**config.mk**
```make
export PLATFORM = ihp-sg13g2
export DESIGN_NAME = fetch_stage
export DESIGN_NICKNAME = d
export VERILOG_FILES = /design/src/rtl/fetch_stage.sv
export SDC_FILE = /design/constraint.sdc
export NUM_CORES = 1
export LEC_CHECK = 0
export ABC_AREA = 1
export CORE_MARGIN = 24
export CORE_UTILIZATION = 33
export DETAILED_ROUTE_END_ITERATION = 6
export DONT_BUFFER_PORTS = 1
export SLEW_MARGIN = 15
export SYNTH_ARGS = -nofsm -noshare
export SYNTH_HDL_FRONTEND = slang
export SYNTH_SLANG_ARGS = --single-unit
```
**constraint.sdc**
```tcl
create_clock -name clk -period 2.2 [get_ports clk]
set_clock_uncertainty 0.15 [all_clocks]
set_input_delay 0.44 -clock clk [delete_from_list [all_inputs] [get_ports clk]]
set_output_delay 0.44 -clock clk [all_outputs]
set_load 0.05 [all_outputs]
```
**src/rtl/fetch_stage.sv**
```systemverilog
// fetch_stage: instruction fetch with PC, in-order imem requests, a small
// tag FIFO pairing responses with their PC, and a circular fetch queue that
// feeds decode over a valid/ready handshake.
// Optional feature macro: FETCH_BUBBLE_CNT_EN adds the bubble_count port,
// which counts cycles where decode is ready but no instruction is valid.
module fetch_stage #(
  parameter int                    DATA_WIDTH  = 32,
  parameter logic [DATA_WIDTH-1:0] RESET_PC    = '0,
  parameter int                    QUEUE_DEPTH = 2
) (
  input  logic                  clk,
  input  logic                  rst_n,
  output logic                  imem_req_valid,
  input  logic                  imem_req_ready,
  output logic [DATA_WIDTH-1:0] imem_req_addr,
  input  logic                  imem_rsp_valid,
  input  logic [31:0]           imem_rsp_data,
  input  logic                  redirect_valid,
  input  logic [DATA_WIDTH-1:0] redirect_pc,
  output logic                  dec_valid,
  input  logic                  dec_ready,
  output logic [DATA_WIDTH-1:0] dec_pc,
  output logic [6:0]            dec_opcode,
  output logic [24:0]           dec_instruction
`ifdef FETCH_BUBBLE_CNT_EN
  ,
  output logic [31:0]           bubble_count
`endif
);

  localparam int CNT_W = $clog2(QUEUE_DEPTH + 1);
  localparam int PTR_W = (QUEUE_DEPTH > 1) ? $clog2(QUEUE_DEPTH) : 1;

  logic [DATA_WIDTH-1:0] pc;
  logic [CNT_W-1:0]      inflight;
  logic [CNT_W-1:0]      drop;
  logic [CNT_W-1:0]      count;
  logic [PTR_W-1:0]      head, tail;
  logic [PTR_W-1:0]      tag_head, tag_tail;
  logic [DATA_WIDTH-1:0] q_pc   [QUEUE_DEPTH];
  logic [31:0]           q_word [QUEUE_DEPTH];
  logic [DATA_WIDTH-1:0] tag_pc [QUEUE_DEPTH];

  logic           fire;
  logic           deq;
  logic           enq;
  logic [CNT_W:0] credit_used;

  function automatic logic [PTR_W-1:0] next_ptr(input logic [PTR_W-1:0] p);
    return (p == PTR_W'(QUEUE_DEPTH - 1)) ? '0 : p + 1'b1;
  endfunction

  // Credit check: buffered + outstanding, minus a slot freed by this cycle's dequeue.
  always_comb begin
    // NOTE: every always_comb output gets a default first so no path can infer a latch.
    credit_used    = '0;
    credit_used    = {1'b0, count} + {1'b0, inflight} - {{CNT_W{1'b0}}, deq};
    imem_req_valid = !redirect_valid && (credit_used < (CNT_W + 1)'(QUEUE_DEPTH));
  end

  assign imem_req_addr   = pc;
  assign fire            = imem_req_valid && imem_req_ready;
  assign dec_valid       = (count != '0);
  assign deq             = dec_valid && dec_ready;
  // A response is buffered only if it is not stale and no redirect is flushing.
  assign enq             = imem_rsp_valid && (drop == '0) && !redirect_valid;
  assign dec_pc          = q_pc[head];
  assign dec_opcode      = q_word[head][6:0];
  assign dec_instruction = q_word[head][31:7];

  // PC, outstanding-request count and stale-response drop count.
  always_ff @(posedge clk or negedge rst_n) begin
    // NOTE: sequential state uses non-blocking assignments so every register samples pre-edge values.
    if (!rst_n) begin
      pc       <= RESET_PC;
      inflight <= '0;
      drop     <= '0;
    end else begin
      inflight <= inflight + CNT_W'(fire) - CNT_W'(imem_rsp_valid);
      if (redirect_valid) begin
        pc   <= redirect_pc;
        // Everything still out (minus the one returning now) comes back stale.
        drop <= inflight - CNT_W'(imem_rsp_valid);
      end else begin
        if (fire)
          pc <= pc + DATA_WIDTH'(4);
        if (imem_rsp_valid && (drop != '0))
          drop <= drop - 1'b1;
      end
    end
  end

  // Tag FIFO: PC of each outstanding request, popped in order by responses.
  always_ff @(posedge clk or negedge rst_n) begin
    if (!rst_n) begin
      tag_head <= '0;
      tag_tail <= '0;
    end else begin
      if (fire)
        tag_tail <= next_ptr(tag_tail);
      if (imem_rsp_valid)
        tag_head <= next_ptr(tag_head);
    end
  end

  // Tag storage: written on each accepted request.
  always_ff @(posedge clk) begin
    // NOTE: tag storage has no reset; an entry is always written before a response reads it.
    if (fire)
      tag_pc[tag_tail] <= pc;
  end

  // Fetch queue; storage is cleared too so the decode outputs read zero out of reset.
  always_ff @(posedge clk or negedge rst_n) begin
    if (!rst_n) begin
      head  <= '0;
      tail  <= '0;
      count <= '0;
      for (int i = 0; i < QUEUE_DEPTH; i++) begin
        q_pc[i]   <= '0;
        q_word[i] <= '0;
      end
    end else if (redirect_valid) begin
      head  <= '0;
      tail  <= '0;
      count <= '0;
    end else begin
      if (enq) begin
        q_pc[tail]   <= tag_pc[tag_head];
        q_word[tail] <= imem_rsp_data;
        tail         <= next_ptr(tail);
      end
      if (deq)
        head <= next_ptr(head);
      count <= count + CNT_W'(enq) - CNT_W'(deq);
    end
  end

`ifdef FETCH_BUBBLE_CNT_EN
  // Bubble counter: decode ready with nothing to offer; wraps, cleared by reset only.
  always_ff @(posedge clk or negedge rst_n) begin
    if (!rst_n)
      bubble_count <= '0;
    else if (dec_ready && !dec_valid)
      bubble_count <= bubble_count + 32'd1;
  end
`endif

endmodule

```
; Word level (Yosys, flattened, before mapping)
; Memory sizes are Yosys's and may differ from the RTL's.
; Cells that the tools add are included.
[classes]
addsub = 13
n_lt_le_gt_ge = 4
mux = 25
n_bitwise = 3
reduce_logical = 16
[ops]
columns = cell, n
row1 = 32-bit two-way mux, 9
row2 = 64-bit bitwise mux, 2
row3 = 32-bit by 3-bit adder with 32-bit output (second input constant), 1
row4 = 32-bit demux with 1-bit select, 1
row5 = 2-bit nonzero test, 6
row6 = 1-bit two-way mux, 10
row7 = 1-bit logical AND, 7
row8 = 2-bit two-way mux, 3
row9 = 2-bit by 1-bit subtractor with 2-bit output, 3
row10 = 1-bit adder (second input constant), 4
row11 = 2-bit by 1-bit adder with 2-bit output, 2
row12 = 2-bit >= comparator (second input constant), 2
row13 = 1-bit inverter with 2-bit output, 2
row14 = 2-bit by 2-bit adder with 3-bit output, 1
row15 = 3-bit by 2-bit < comparator with 1-bit output (second input constant), 1
row16 = 3-bit by 1-bit subtractor with 3-bit output, 1
row17 = 2-bit zero test, 1
row18 = 2-bit by 1-bit < comparator with 1-bit output (second input constant), 1
row19 = 2-bit AND reduction, 1
row20 = 2-bit by 1-bit subtractor with 2-bit output (second input constant), 1
row21 = 1-bit zero test, 1
row22 = 1-bit inverter, 1
[totals]
ff_bits = 170
ramBits = 64
inputBits = 70
output_inout_bits = 98
wordCells = 74
memories = 1
[mem_list]
columns = memory, words, word_bits, rd, rd_clocked_by_memory_dff, write_ports, line
row1 = tag_pc, 2, 32, 1, 0, 1, 42  ; logic [DATA_WIDTH-1:0] tag_pc [QUEUE_DEPTH];

; Longest topological paths before layout
; Gate-level depths: netlist of run 1.
[depth]
depth_word = 8
mapped_depth = 18
ltp_nobuf = 14

; Worst setup path before layout of run 1
; OpenSTA, ideal clock, no wires.
[synth_path]
path_kind = register -> register
from = register count[1]
to = register pc[19] (netlist: imem_req_addr[19])
setup_ns = 0.123
t_arrival_ns = 2.358
required_time_ns = 1.927
slack_ns = -0.432
stages_incl_launch_ff = 17
n_path_buf = 2
synth_period_minus_slack_ns = 2.632
cell_sequence = dfrbpq_1 > inv_1 > nand2_1 > nand2_1 > inv_1 > nand2_1 > o21ai_1 > nand2_1 > xnor2_1 > a221oi_1 > nand2_1 > inv_1 > nor2_1 > buf_1 > buf_1 > a22oi_1 > nand2_1
[synth_between]
elab_chain_len = 7
elab_cells_between_ends = 8
cone_classes = add/sub: 2 / order compare: 1 / reduce/logical: 5
[synth_rtl]
columns = item, line
row1 = start: declaration, 37  ; logic [CNT_W-1:0] count;
row2 = start signal: assignment, 135  ; count <= count + CNT_W'(enq) - CNT_W'(deq);
row3 = 2-bit nonzero test, 63  ; assign dec_valid = (count != '0);
row4 = named net dec_valid, 20  ; output logic dec_valid,
row5 = 1-bit logical AND, 64  ; assign deq = dec_valid && dec_ready;
row6 = 3-bit by 1-bit subtractor with 3-bit output, 57  ; credit_used = {1'b0, count} + {1'b0, inflight} - {{CNT_W{1'b0}}, deq};
row7 = 3-bit by 2-bit < comparator with 1-bit output, 58  ; imem_req_valid = !redirect_valid && (credit_used < (CNT_W + 1)'(QUEUE_DEPTH));
row8 = 1-bit logical AND, 58
row9 = named net imem_req_valid, 13  ; output logic imem_req_valid,
row10 = 1-bit logical AND, 62  ; assign fire = imem_req_valid && imem_req_ready;
row11 = 2-bit nonzero test (no line), --
row12 = end signal: assignment, 81  ; pc <= redirect_pc;
row13 = end signal: assignment, 86  ; pc <= pc + DATA_WIDTH'(4);
row14 = end: declaration, 34  ; logic [DATA_WIDTH-1:0] pc;
; The timed path passes the listed nets, and every way through them passes these cells.
; A chain may end at the register's enable or synchronous reset.

; Worst setup path after layout of run 1
[layout_path]
from = register pc[3] (netlist: imem_req_addr[3])
to = register pc[31] (netlist: imem_req_addr[31])
[layout_between]
elab_chain_len = 3
[layout_rtl]
columns = item, line
row1 = 32-bit by 3-bit adder with 32-bit output, 86
row2 = 32-bit two-way mux, 85  ; if (fire)
row3 = 32-bit two-way mux, 80  ; if (redirect_valid) begin
; Every way passes these cells. The select of a mux whose other input is x is not followed.

==> results.toml, run 1 <==
[global_routing]
grt_pass1_wl_um = 57200
grt_use_total_pct = 5.77
globalRoute.totalOverflow = 0
first_global_vias = 8186
grt_max_degree = 171
antenna_found_initial = 0

[cells_and_area]
fin_nets = 1359
final_cell_mix = "230 x dfrbpq_1, 178 x nand2_1, 155 x o21ai_1, 124 x buf_1, 99 x inv_1"
multiInputGateArea_um2 = 6830
seq_area_um2 = 11500
design_area_um2 = 22500
syn2layout_area_growth_pct = 15.7
utilization_pct = 38.9
post_route_cells_drive_above_1_share_pct = 9.15
final_common_cell = "dfrbpq_1"
antenna_cells = 0
n_fill_cell = 3530

[synthesis]
avgSynthCellArea_um2 = 17.7
yosysSeqAreaShare_pct = 59.0
yosysTopAreaCell = "dfrbpq_1"
yosysWarningCount = 1
synth_cell_type_count = 25
synth_top_area_share_pct = 59.0
synthTopCellsByArea = "dfrbpq_1 59%, mux2_1 9.0%, nand2_1 7.2%"
ys_ff_latch = 234
syn-cell-area_um2 = 19400
syn_inst = 1099

[timing]
max_freq_mhz = 452
hold_viol = 0
setup_viol = 1
slew_viol_final = 0
drv_fanout = 0
relSlewSlack_pct = 72.9
min_period_over_period_pct = 100
finalCriticalPeriod_ns = 2.21
setup_ws_ns = -0.0101
rsz0062_at_grt = "yes"
worst_slew_pin_slew_ns = 0.680

[clock_tree]
htreeDepth = 3
clock_latency_ns = 0.29
cts_tree = "built"
cts.sinks = 234
root_buffer = "buf_8"
hold_buffers = 0
numCtsBuffers = 39
cts_buffer_depth = 3
clkSlewWorstSetupHoldPaths_ns = 0.03

[floorplan]
core_um2 = 57700
die_y_um = 291
die_area_um2 = 84500
boundaryPins = 168
start_util_pct = 33.6
die_w_um = 291
fp-row-count = 63
nWellTaps = 0

[power]
clock_power_share_pct = 21.8
ir_drop_v = 0.0110
swShare_pct = 29.1
p_sw_uw = 5010
p_comb_share_pct = 26.2
pwr-share-seq_pct = 52.0
powerDensity_nw_per_um2 = 765
intPower_uw = 12200
leakagePower_uw = 2.34

[setup_path]
critPathArrivalTime_ns = 2.23
crit_required_ns = 2.22
crit_path_start_kind = "flop"
endpoint_kind = "flop"
r2r_setup_slack_ns = -0.01
critical_path_class = "flop to flop"
worstPathMaxFanout = 6

[placement]
routabilityCongestion = 0.539
place_ws_ns = -0.106
dpl.hpwl_um = 28700
io_buffer_count = 0
placed_area_um2 = 20600

[detailed_routing]
detail_route.vias_per_cell = 5.96
firstDrtPassIters = 4
via_count = 7688
postRouteAntennaNets = 0
drt_iter0_markers = 242
wire_per_inst_um = 29.0
drcViolationCount = 0
wirelength_um = 37400

[run_status]
violations = "setup timing"
outcome = "finished with violations"

[job]
drv_cap = 0

[hold_path]
holdCritPathClass = "input pin to flop"
-- repair_timing --
action | 4_1_cts | 5_1_grt
gates resized for setup | 4 | 15
endpoints found under the setup margin | 7 | 37
setup buffers | 9 | 3
pin swaps | 2 | 3
-- kinds of logic (layout without fill, tap and decap cells) --
kind of cell    Yosys count  after routing  share of synthesized area (%)
mux                      96             96                           8.97
xor+xnor                 19             19                           1.42
buf+inv                 184            312                           6.15
other cells               1             64                         0.0374
compound gates          247            247                           11.8
simple gates            318            318                           12.6
flops                   234            234                           59.0
-- stage by stage --
| step | total power [µW] | cells | hold WS (ns) | TNS (ns) |
|---|---|---|---|---|
| after floorplan | 12500 | 1162 | 0.116 | -15.74 |
| after global placement | 13500 | 1238 | 0.127 | -0.221 |
| after detailed placement | 13600 | 1238 | 0.130 | -0.389 |
| after CTS | 17400 | 1289 | 0.0586 | -0.232 |
| after global routing | 18000 | 1290 | 0.0501 | -1.63 |
| final | 17200 | 1290 | 0.0687 | -0.0101 |
-- metal layers --
metal	wire length (µm)	track usage [%]
Metal5	0	0
Metal4	445	0
Metal3	19100	10.6
Metal2	17900	12.6
-- critical path, cell delays in order, from the launching register on --
cell and delay, ns:
dfrbpq_2 0.18, nand3_1 0.11, nor3_2 0.11, nand4_1 0.18
nor3_2 0.11, nand4_1 0.16, nor3_2 0.12, nand4_1 0.18
nor3_2 0.13, nand4_1 0.18, nor3_2 0.14, buf_8 0.12
nand3_1 0.07, nand2_1 0.04, nand3_1 0.07, nand2_1 0.04
-- final cells by class --
type / count / share of cell area, %
sequential: 234 / 51.0
multi-input combinational: 680 / 30.4
clock buffer: 42 / 7.61
timing repair buffer: 159 / 6.07
inverter: 111 / 2.82
tie: 64 / 2.07
-- power by group through the flow --
stage                     Combinational, µW  Clock [µW]  Sequential [µW]
after floorplan                        3580           0             8920
after global placement                 4500           0             8960
after detailed placement               4590           0             9000
after CTS                              4620        3800             8960
after global routing                   5000        3950             9100
final                                  4510        3740             8940
-- final timing paths --
path,end,start,cells past startpoint
worst max-delay path,imem_req_addr[31],imem_req_addr[3],15
worst min-delay path,count[0],redirect_valid,1
worst max register to register,imem_req_addr[31],imem_req_addr[3],15
worst min register to register,tag_pc[0][17],tag_pc[0][17],2
max in group asynchronous,tag_tail,rst_n,0
min in group asynchronous,q_word[54],rst_n,0
-- cells in the mapped netlist, drive strengths merged --
| library cell | instances |
|---|---|
| dfrbpq | 234 |
| nand2 | 195 |
| o21ai | 155 |
| inv | 111 |
| mux2 | 96 |
| buf | 73 |
| nor2 | 73 |
| a21oi | 69 |
| nand3 | 30 |
| a22oi | 22 |
| xnor2 | 18 |
| nor3 | 7 |
| nand4 | 5 |
| nand2b | 4 |
| nand3b | 2 |
| a221oi | 1 |
| and2 | 1 |
| nor2b | 1 |
| tiehi | 1 |
| xor2 | 1 |
-- flip-flops by register name (all words and copies together) (netlist names) --
register	cells
q_word	64
q_pc	64
tag_head	1
imem_req_addr	32
tag_tail	1
tag_pc	64
count	2
tail	1
drop	2
head	1
inflight	2
(Power assumes the default switching activity.)
==> run 2: changes to the inputs <==
--- a/config.mk
+++ b/config.mk
@@ -6,7 +6,6 @@
 export NUM_CORES = 1
 export LEC_CHECK = 0
 export ABC_AREA = 1
-export CORE_MARGIN = 24
 export CORE_UTILIZATION = 33
 export DETAILED_ROUTE_END_ITERATION = 6
 export DONT_BUFFER_PORTS = 1
==> run 2 against run 1 <==
  * The flow still finishes with violations (setup timing)
  * Clock-buffer cell count did not move
  * Critical path depth increased by 1
  * Non-clock buffer count rose by 13
  * Clock power hardly changed
  * Routed wire length down 1.9%
  * Die area shrank 8.7%
  * Maximum frequency is 4.0% lower
  * Via count rose by 0.36%
  * Sequential share of layout area shrank 0.31 points
  * Global-route usage up 0.49 points
  * Sequential power about the same
  * Largest cell class unchanged
  * Largest power group unchanged
==> results.toml, run 2 (synthesized netlist as in run 1, its figures left out) <==
[cells_and_area]
reg.largest.list = "q_pc x64, q_word x64, tag_pc x64"
antenna_cells = 0
syn2layout_area_growth_pct = 16.4
final_cell_mix = "230 x dfrbpq_1, 181 x nand2_1, 155 x o21ai_1, 131 x buf_1, 99 x inv_1"
final_common_cell = "dfrbpq_1"
post_route_cells_drive_above_1_share_pct = 9.13
instances_no_fill = 1303
fin_nets = 1372
design_area_um2 = 22600

[timing]
setup_viol = 6
min_period_over_period_pct = 105
setup_ws_ns = -0.103
finalCriticalPeriod_ns = 2.30
timing.hold.ws_ns = 0.0603
max_freq_mhz = 434
worst_slew_pin_slew_ns = 0.656
hold_viol = 0
fin_tns_setup_ns = -0.346
slew_viol_final = 0
drv_fanout = 0
rsz0062_at_grt = "yes"
relSlewSlack_pct = 73.8

[hold_path]
min-delay-start = "redirect_valid"
holdCritPathClass = "input pin to flop"
holdPathEnd = "count[0]"
whs_path_depth = 1

[clock_tree]
cts_tree = "built"
clkSlewWorstSetupHoldPaths_ns = 0.03
numCtsBuffers = 39
root_buffer = "buf_8"
clock_latency_ns = 0.29
htreeDepth = 3
cts.sinks = 234
cts_buffer_depth = 3

[global_routing]
grt_max_degree = 171
first_global_vias = 8238
globalRoute.totalOverflow = 0
antenna_found_initial = 0
grt_use_total_pct = 6.26
grt_pass1_wl_um = 56700

[placement]
dp.cells = 1249
routabilityCongestion = 0.515
placed_area_um2 = 20800
io_buffer_count = 0
place_ws_ns = -0.0847
dpl.hpwl_um = 27600

[setup_path]
critical_path_class = "flop to flop"
max_stage_delay_ns = 0.19
cp.depth = 16
cp_slowest_cell = "nand4_1"
crit_buf_inv = 2
crit_path_start_kind = "flop"
r2r-start = "imem_req_addr[2]"
worstPathMaxFanout = 4
endpoint_kind = "flop"
ff2ff_path_depth = 16
r2r_end = "imem_req_addr[29]"
crit_chain = "nand3_1 > nor3_2 > nand4_1 > nor3_2 > nand4_1 > nor3_2 > nand4_1 > nor3_2 > nand4_1 > buf_2 > nor3_2 > buf_2 > nand2_2 > nand2_2 > nand3_1 > nand2_1"
crit_required_ns = 2.22
critPathArrivalTime_ns = 2.32
crit_top_cell = "nor3_2"
r2r_setup_slack_ns = -0.10
critical_path.top_delay_family = "simple AND/OR/NAND/NOR gates"

[floorplan]
die_y_um = 278
nWellTaps = 0
fp-row-count = 63
boundaryPins = 168
core_um2 = 57600
die_w_um = 278
die_area_um2 = 77100
start_util_pct = 33.7

[detailed_routing]
drt_iter0_markers = 236
firstDrtPassIters = 4
detail_route.vias_per_cell = 5.92
via_count = 7716
wire_per_inst_um = 28.2
wirelength_um = 36700
postRouteAntennaNets = 0
drcViolationCount = 0

[power]
leakagePower_uw = 2.32
ir_drop_v = 0.00980
powerDensity_nw_per_um2 = 761

[run_status]
violations = "setup timing"
outcome = "finished with violations"

[job]
drv_cap = 0
## run 2: cell types whose count changed in the layout (fill, tap and decap cells not counted)
cell	before	now
buf_1	124	131
buf_2	18	24
buf_4	11	5
buf_8	15	21
inv_2	10	11
inv_4	2	1
nand2_1	178	181
nand2_2	17	14
nor2_1	70	72
nor2_2	3	1
## run 2: worst max path at each step
stage | from | to | slack, ns
final | imem_req_addr[2] | imem_req_addr[29] | -0.10
after floorplan | imem_req_addr[3] | imem_req_addr[31] | -0.25
after global placement | imem_req_addr[3] | imem_req_addr[31] | -0.05
after global routing | imem_req_addr[4] | imem_req_addr[29] | -0.32
after CTS | imem_req_addr[3] | imem_req_addr[31] | -0.07
after detailed placement | imem_req_addr[3] | imem_req_addr[31] | -0.08
## run 2: stage by stage
step                      utilization [%]  total power, µW
after floorplan                         -            12500
after global placement               36.1            13400
after detailed placement             36.1            13600
after CTS                            39.3            17400
after global routing                 39.2            18000
final                                39.2            17200
## run 2: report_power, final
| group | total, µW | internal, µW | switching, µW |
|---|---|---|---|
| Clock | 3760 | 2470 | 1290 |
| Sequential | 8930 | 8210 | 723 |
| Combinational | 4500 | 1490 | 3010 |
## run 2: per-layer routing
metal / vias up / routed length, µm / global-route usage, %
Metal1: 4145 / - / -
Metal3: 48 / 18400 / 11.3
Metal2: 3523 / 18200 / 13.9
Metal4: 0 / 189 / 0
Metal5: - / 0 / 0
## run 2: area by class of cell
type / count / area [µm²]
fillers: 3532 / 35000
flip-flops and latches: 234 / 11500
multi-input cells: 680 / 6810
clock buffers: 42 / 1710
repair buffers: 172 / 1520
inverters: 111 / 630
tie cells: 64 / 464
## run 2: timing repair
action                                  in CTS  in global routing
endpoints found under the setup margin       6                 11
hold buffers                                 0                  0
pin swaps                                    1                  9
setup buffers                               15                  3
gates resized for setup                      1                  5
==> run 3: changes to the inputs <==
--- a/config.mk
+++ b/config.mk
@@ -9,6 +9,7 @@
 export CORE_UTILIZATION = 33
 export DETAILED_ROUTE_END_ITERATION = 6
 export DONT_BUFFER_PORTS = 1
+export REMOVE_ABC_BUFFERS = 1
 export SLEW_MARGIN = 15
 export SYNTH_ARGS = -nofsm -noshare
 export SYNTH_HDL_FRONTEND = slang
==> run 3 against run 2 <==
  * The flow still finishes with violations (setup timing)
  * Largest power group unchanged
  * Non-clock buffer count is 33 higher
  * Utilization is 0.21 points higher
  * First-iteration DRC count increased by 67%
  * Final cell count grew 2.5%
  * Sequential cell count stayed put
  * Highest routed layer is now Metal5
  * Register-to-register slack got worse by 0.08 ns
==> results.toml, run 3 (synthesized netlist as in run 1, its figures left out) <==
[run_status]
outcome = "finished with violations"
violations = "setup timing"

[timing]
hold_viol = 0
setup_ws_ns = -0.187
max_freq_mhz = 419
setup_viol = 10
relSlewSlack_pct = 84.1
drv_fanout = 0
finalCriticalPeriod_ns = 2.39
worst_slew_pin_slew_ns = 0.398
min_period_over_period_pct = 109
rsz0062_at_grt = "yes"
slew_viol_final = 0

[detailed_routing]
via_count = 8075
postRouteAntennaNets = 0
drcViolationCount = 0
detail_route.vias_per_cell = 6.04
wirelength_um = 39300
firstDrtPassIters = 4
wire_per_inst_um = 29.4
drt_iter0_markers = 395

[setup_path]
crit_chain = "nand3_1 > buf_1 > nor3_2 > nand4_1 > nor3_2 > nand4_1 > nor3_2 > nand4_1 > nor3_2 > nand4_1 > buf_4 > nor3_2 > buf_2 > nand2_2 > buf_1 > nand3_1 > nand2_1"
cp.depth = 17
critical_path.top_delay_family = "simple AND/OR/NAND/NOR gates"
cp_slowest_cell = "nand4_1"
critPathArrivalTime_ns = 2.41
max_stage_delay_ns = 0.19
critical_path_class = "flop to flop"
crit_path_start_kind = "flop"
worstPathMaxFanout = 3
ff2ff_path_depth = 17
endpoint_kind = "flop"
crit_required_ns = 2.22
crit_buf_inv = 4
crit_top_cell = "nor3_2"

[placement]
dp.cells = 1259
dpl.hpwl_um = 28400
routabilityCongestion = 0.516
io_buffer_count = 0

[global_routing]
antenna_found_initial = 0
grt_pass1_wl_um = 59900
globalRoute.totalOverflow = 0
grt_max_degree = 171
grt_use_total_pct = 6.68
first_global_vias = 8425

[floorplan]
core_um2 = 57600
die_y_um = 278
nWellTaps = 0
boundaryPins = 168
die_area_um2 = 77100
start_util_pct = 33.7
fp-row-count = 63
die_w_um = 278

[cells_and_area]
utilization_pct = 39.5
instances_no_fill = 1336
final_cell_mix = "234 x dfrbpq_1, 186 x nand2_1, 163 x buf_1, 155 x o21ai_1, 98 x inv_1"
antenna_cells = 0
post_route_cells_drive_above_1_share_pct = 8.38
n_fill_cell = 3514
fin_nets = 1405
reg.largest.list = "q_pc x64, q_word x64, tag_pc x64"
final_common_cell = "dfrbpq_1"
syn2layout_area_growth_pct = 17.0

[power]
powerDensity_nw_per_um2 = 758
leakagePower_uw = 2.32
ir_drop_v = 0.00925

[clock_tree]
numCtsBuffers = 39
cts_tree = "built"
cts_buffer_depth = 3
htreeDepth = 3
cts.sinks = 234
clock_latency_ns = 0.29
root_buffer = "buf_8"
hold_buffers = 0
clkSlewWorstSetupHoldPaths_ns = 0.02

[hold_path]
whs_path_depth = 1
holdCritPathClass = "input pin to flop"

[job]
drv_cap = 0
run 3: cell types whose count changed in the layout (fill, tap and decap cells not counted), sizes merged:
cell,delta
buf,+33
run 3: area by class of cell:
type / instances / area [µm²] / area share (%)
Sequential cell: 234 / 11500 / 50.4
Tie cell: 64 / 464 / 2.04
Inverter: 111 / 631 / 2.78
Multi-Input combinational cell: 680 / 6790 / 29.9
Timing Repair Buffer: 205 / 1670 / 7.35
Clock buffer: 42 / 1710 / 7.52
run 3: path summary, 6_finish.rpt:
path,start,endpoint,slack [ns]
min in group asynchronous,rst_n,imem_req_addr[31],0.13
setup reg to reg,imem_req_addr[3],imem_req_addr[28],-0.19
max in group asynchronous,rst_n,q_word[63],1.54
hold / removal,redirect_valid,count[0],0.07
hold reg to reg,tag_pc[1][16],tag_pc[1][16],0.13
setup / recovery,imem_req_addr[3],imem_req_addr[28],-0.19
run 3: worst register-to-register path: cells and delay by family (launching register included):
family / cells / stage delay (ns)
DFF: 1 / 0.18
buffers and inverters: 4 / 0.42
and+or+nand+nor: 13 / 1.51
run 3: report_power, final:
group	internal [µW]	total (µW)	switching, µW
Combinational	1520	4550	3030
Clock	2480	3770	1290
Sequential	8210	8900	698
run 3: routing by layer:
layer / vias to the layer above / global-route usage, % / routed length [µm]
Metal1: 4203 / - / -
Metal2: 3757 / 16.2 / 21000
Metal3: 108 / 10.9 / 17700
Metal4: 7 / 0.123 / 560
Metal5: - / 0 / 38
run 3: what timing repair did:
action                     4_1_cts  5_1_grt
pin swaps                        3        8
setup buffers                   31       23
resized for setup                5       34
setup endpoints to repair        7       93
cloned                           0        0
run 3: stage by stage:
step                      cell area (µm²)  hold slack [ns]  total power [µW]  worst slack, ns  setup TNS, ns
after floorplan                     19300            0.118             12300            -1.73        -336.70
after global placement              20600            0.127             13300          -0.0799         -0.187
after detailed placement            20600            0.131             13500           -0.122         -0.530
after CTS                           22600           0.0485             17300          -0.0919         -0.399
after global routing                22700           0.0459             18000           -0.408          -3.75
final                               22700           0.0686             17200           -0.187          -1.22
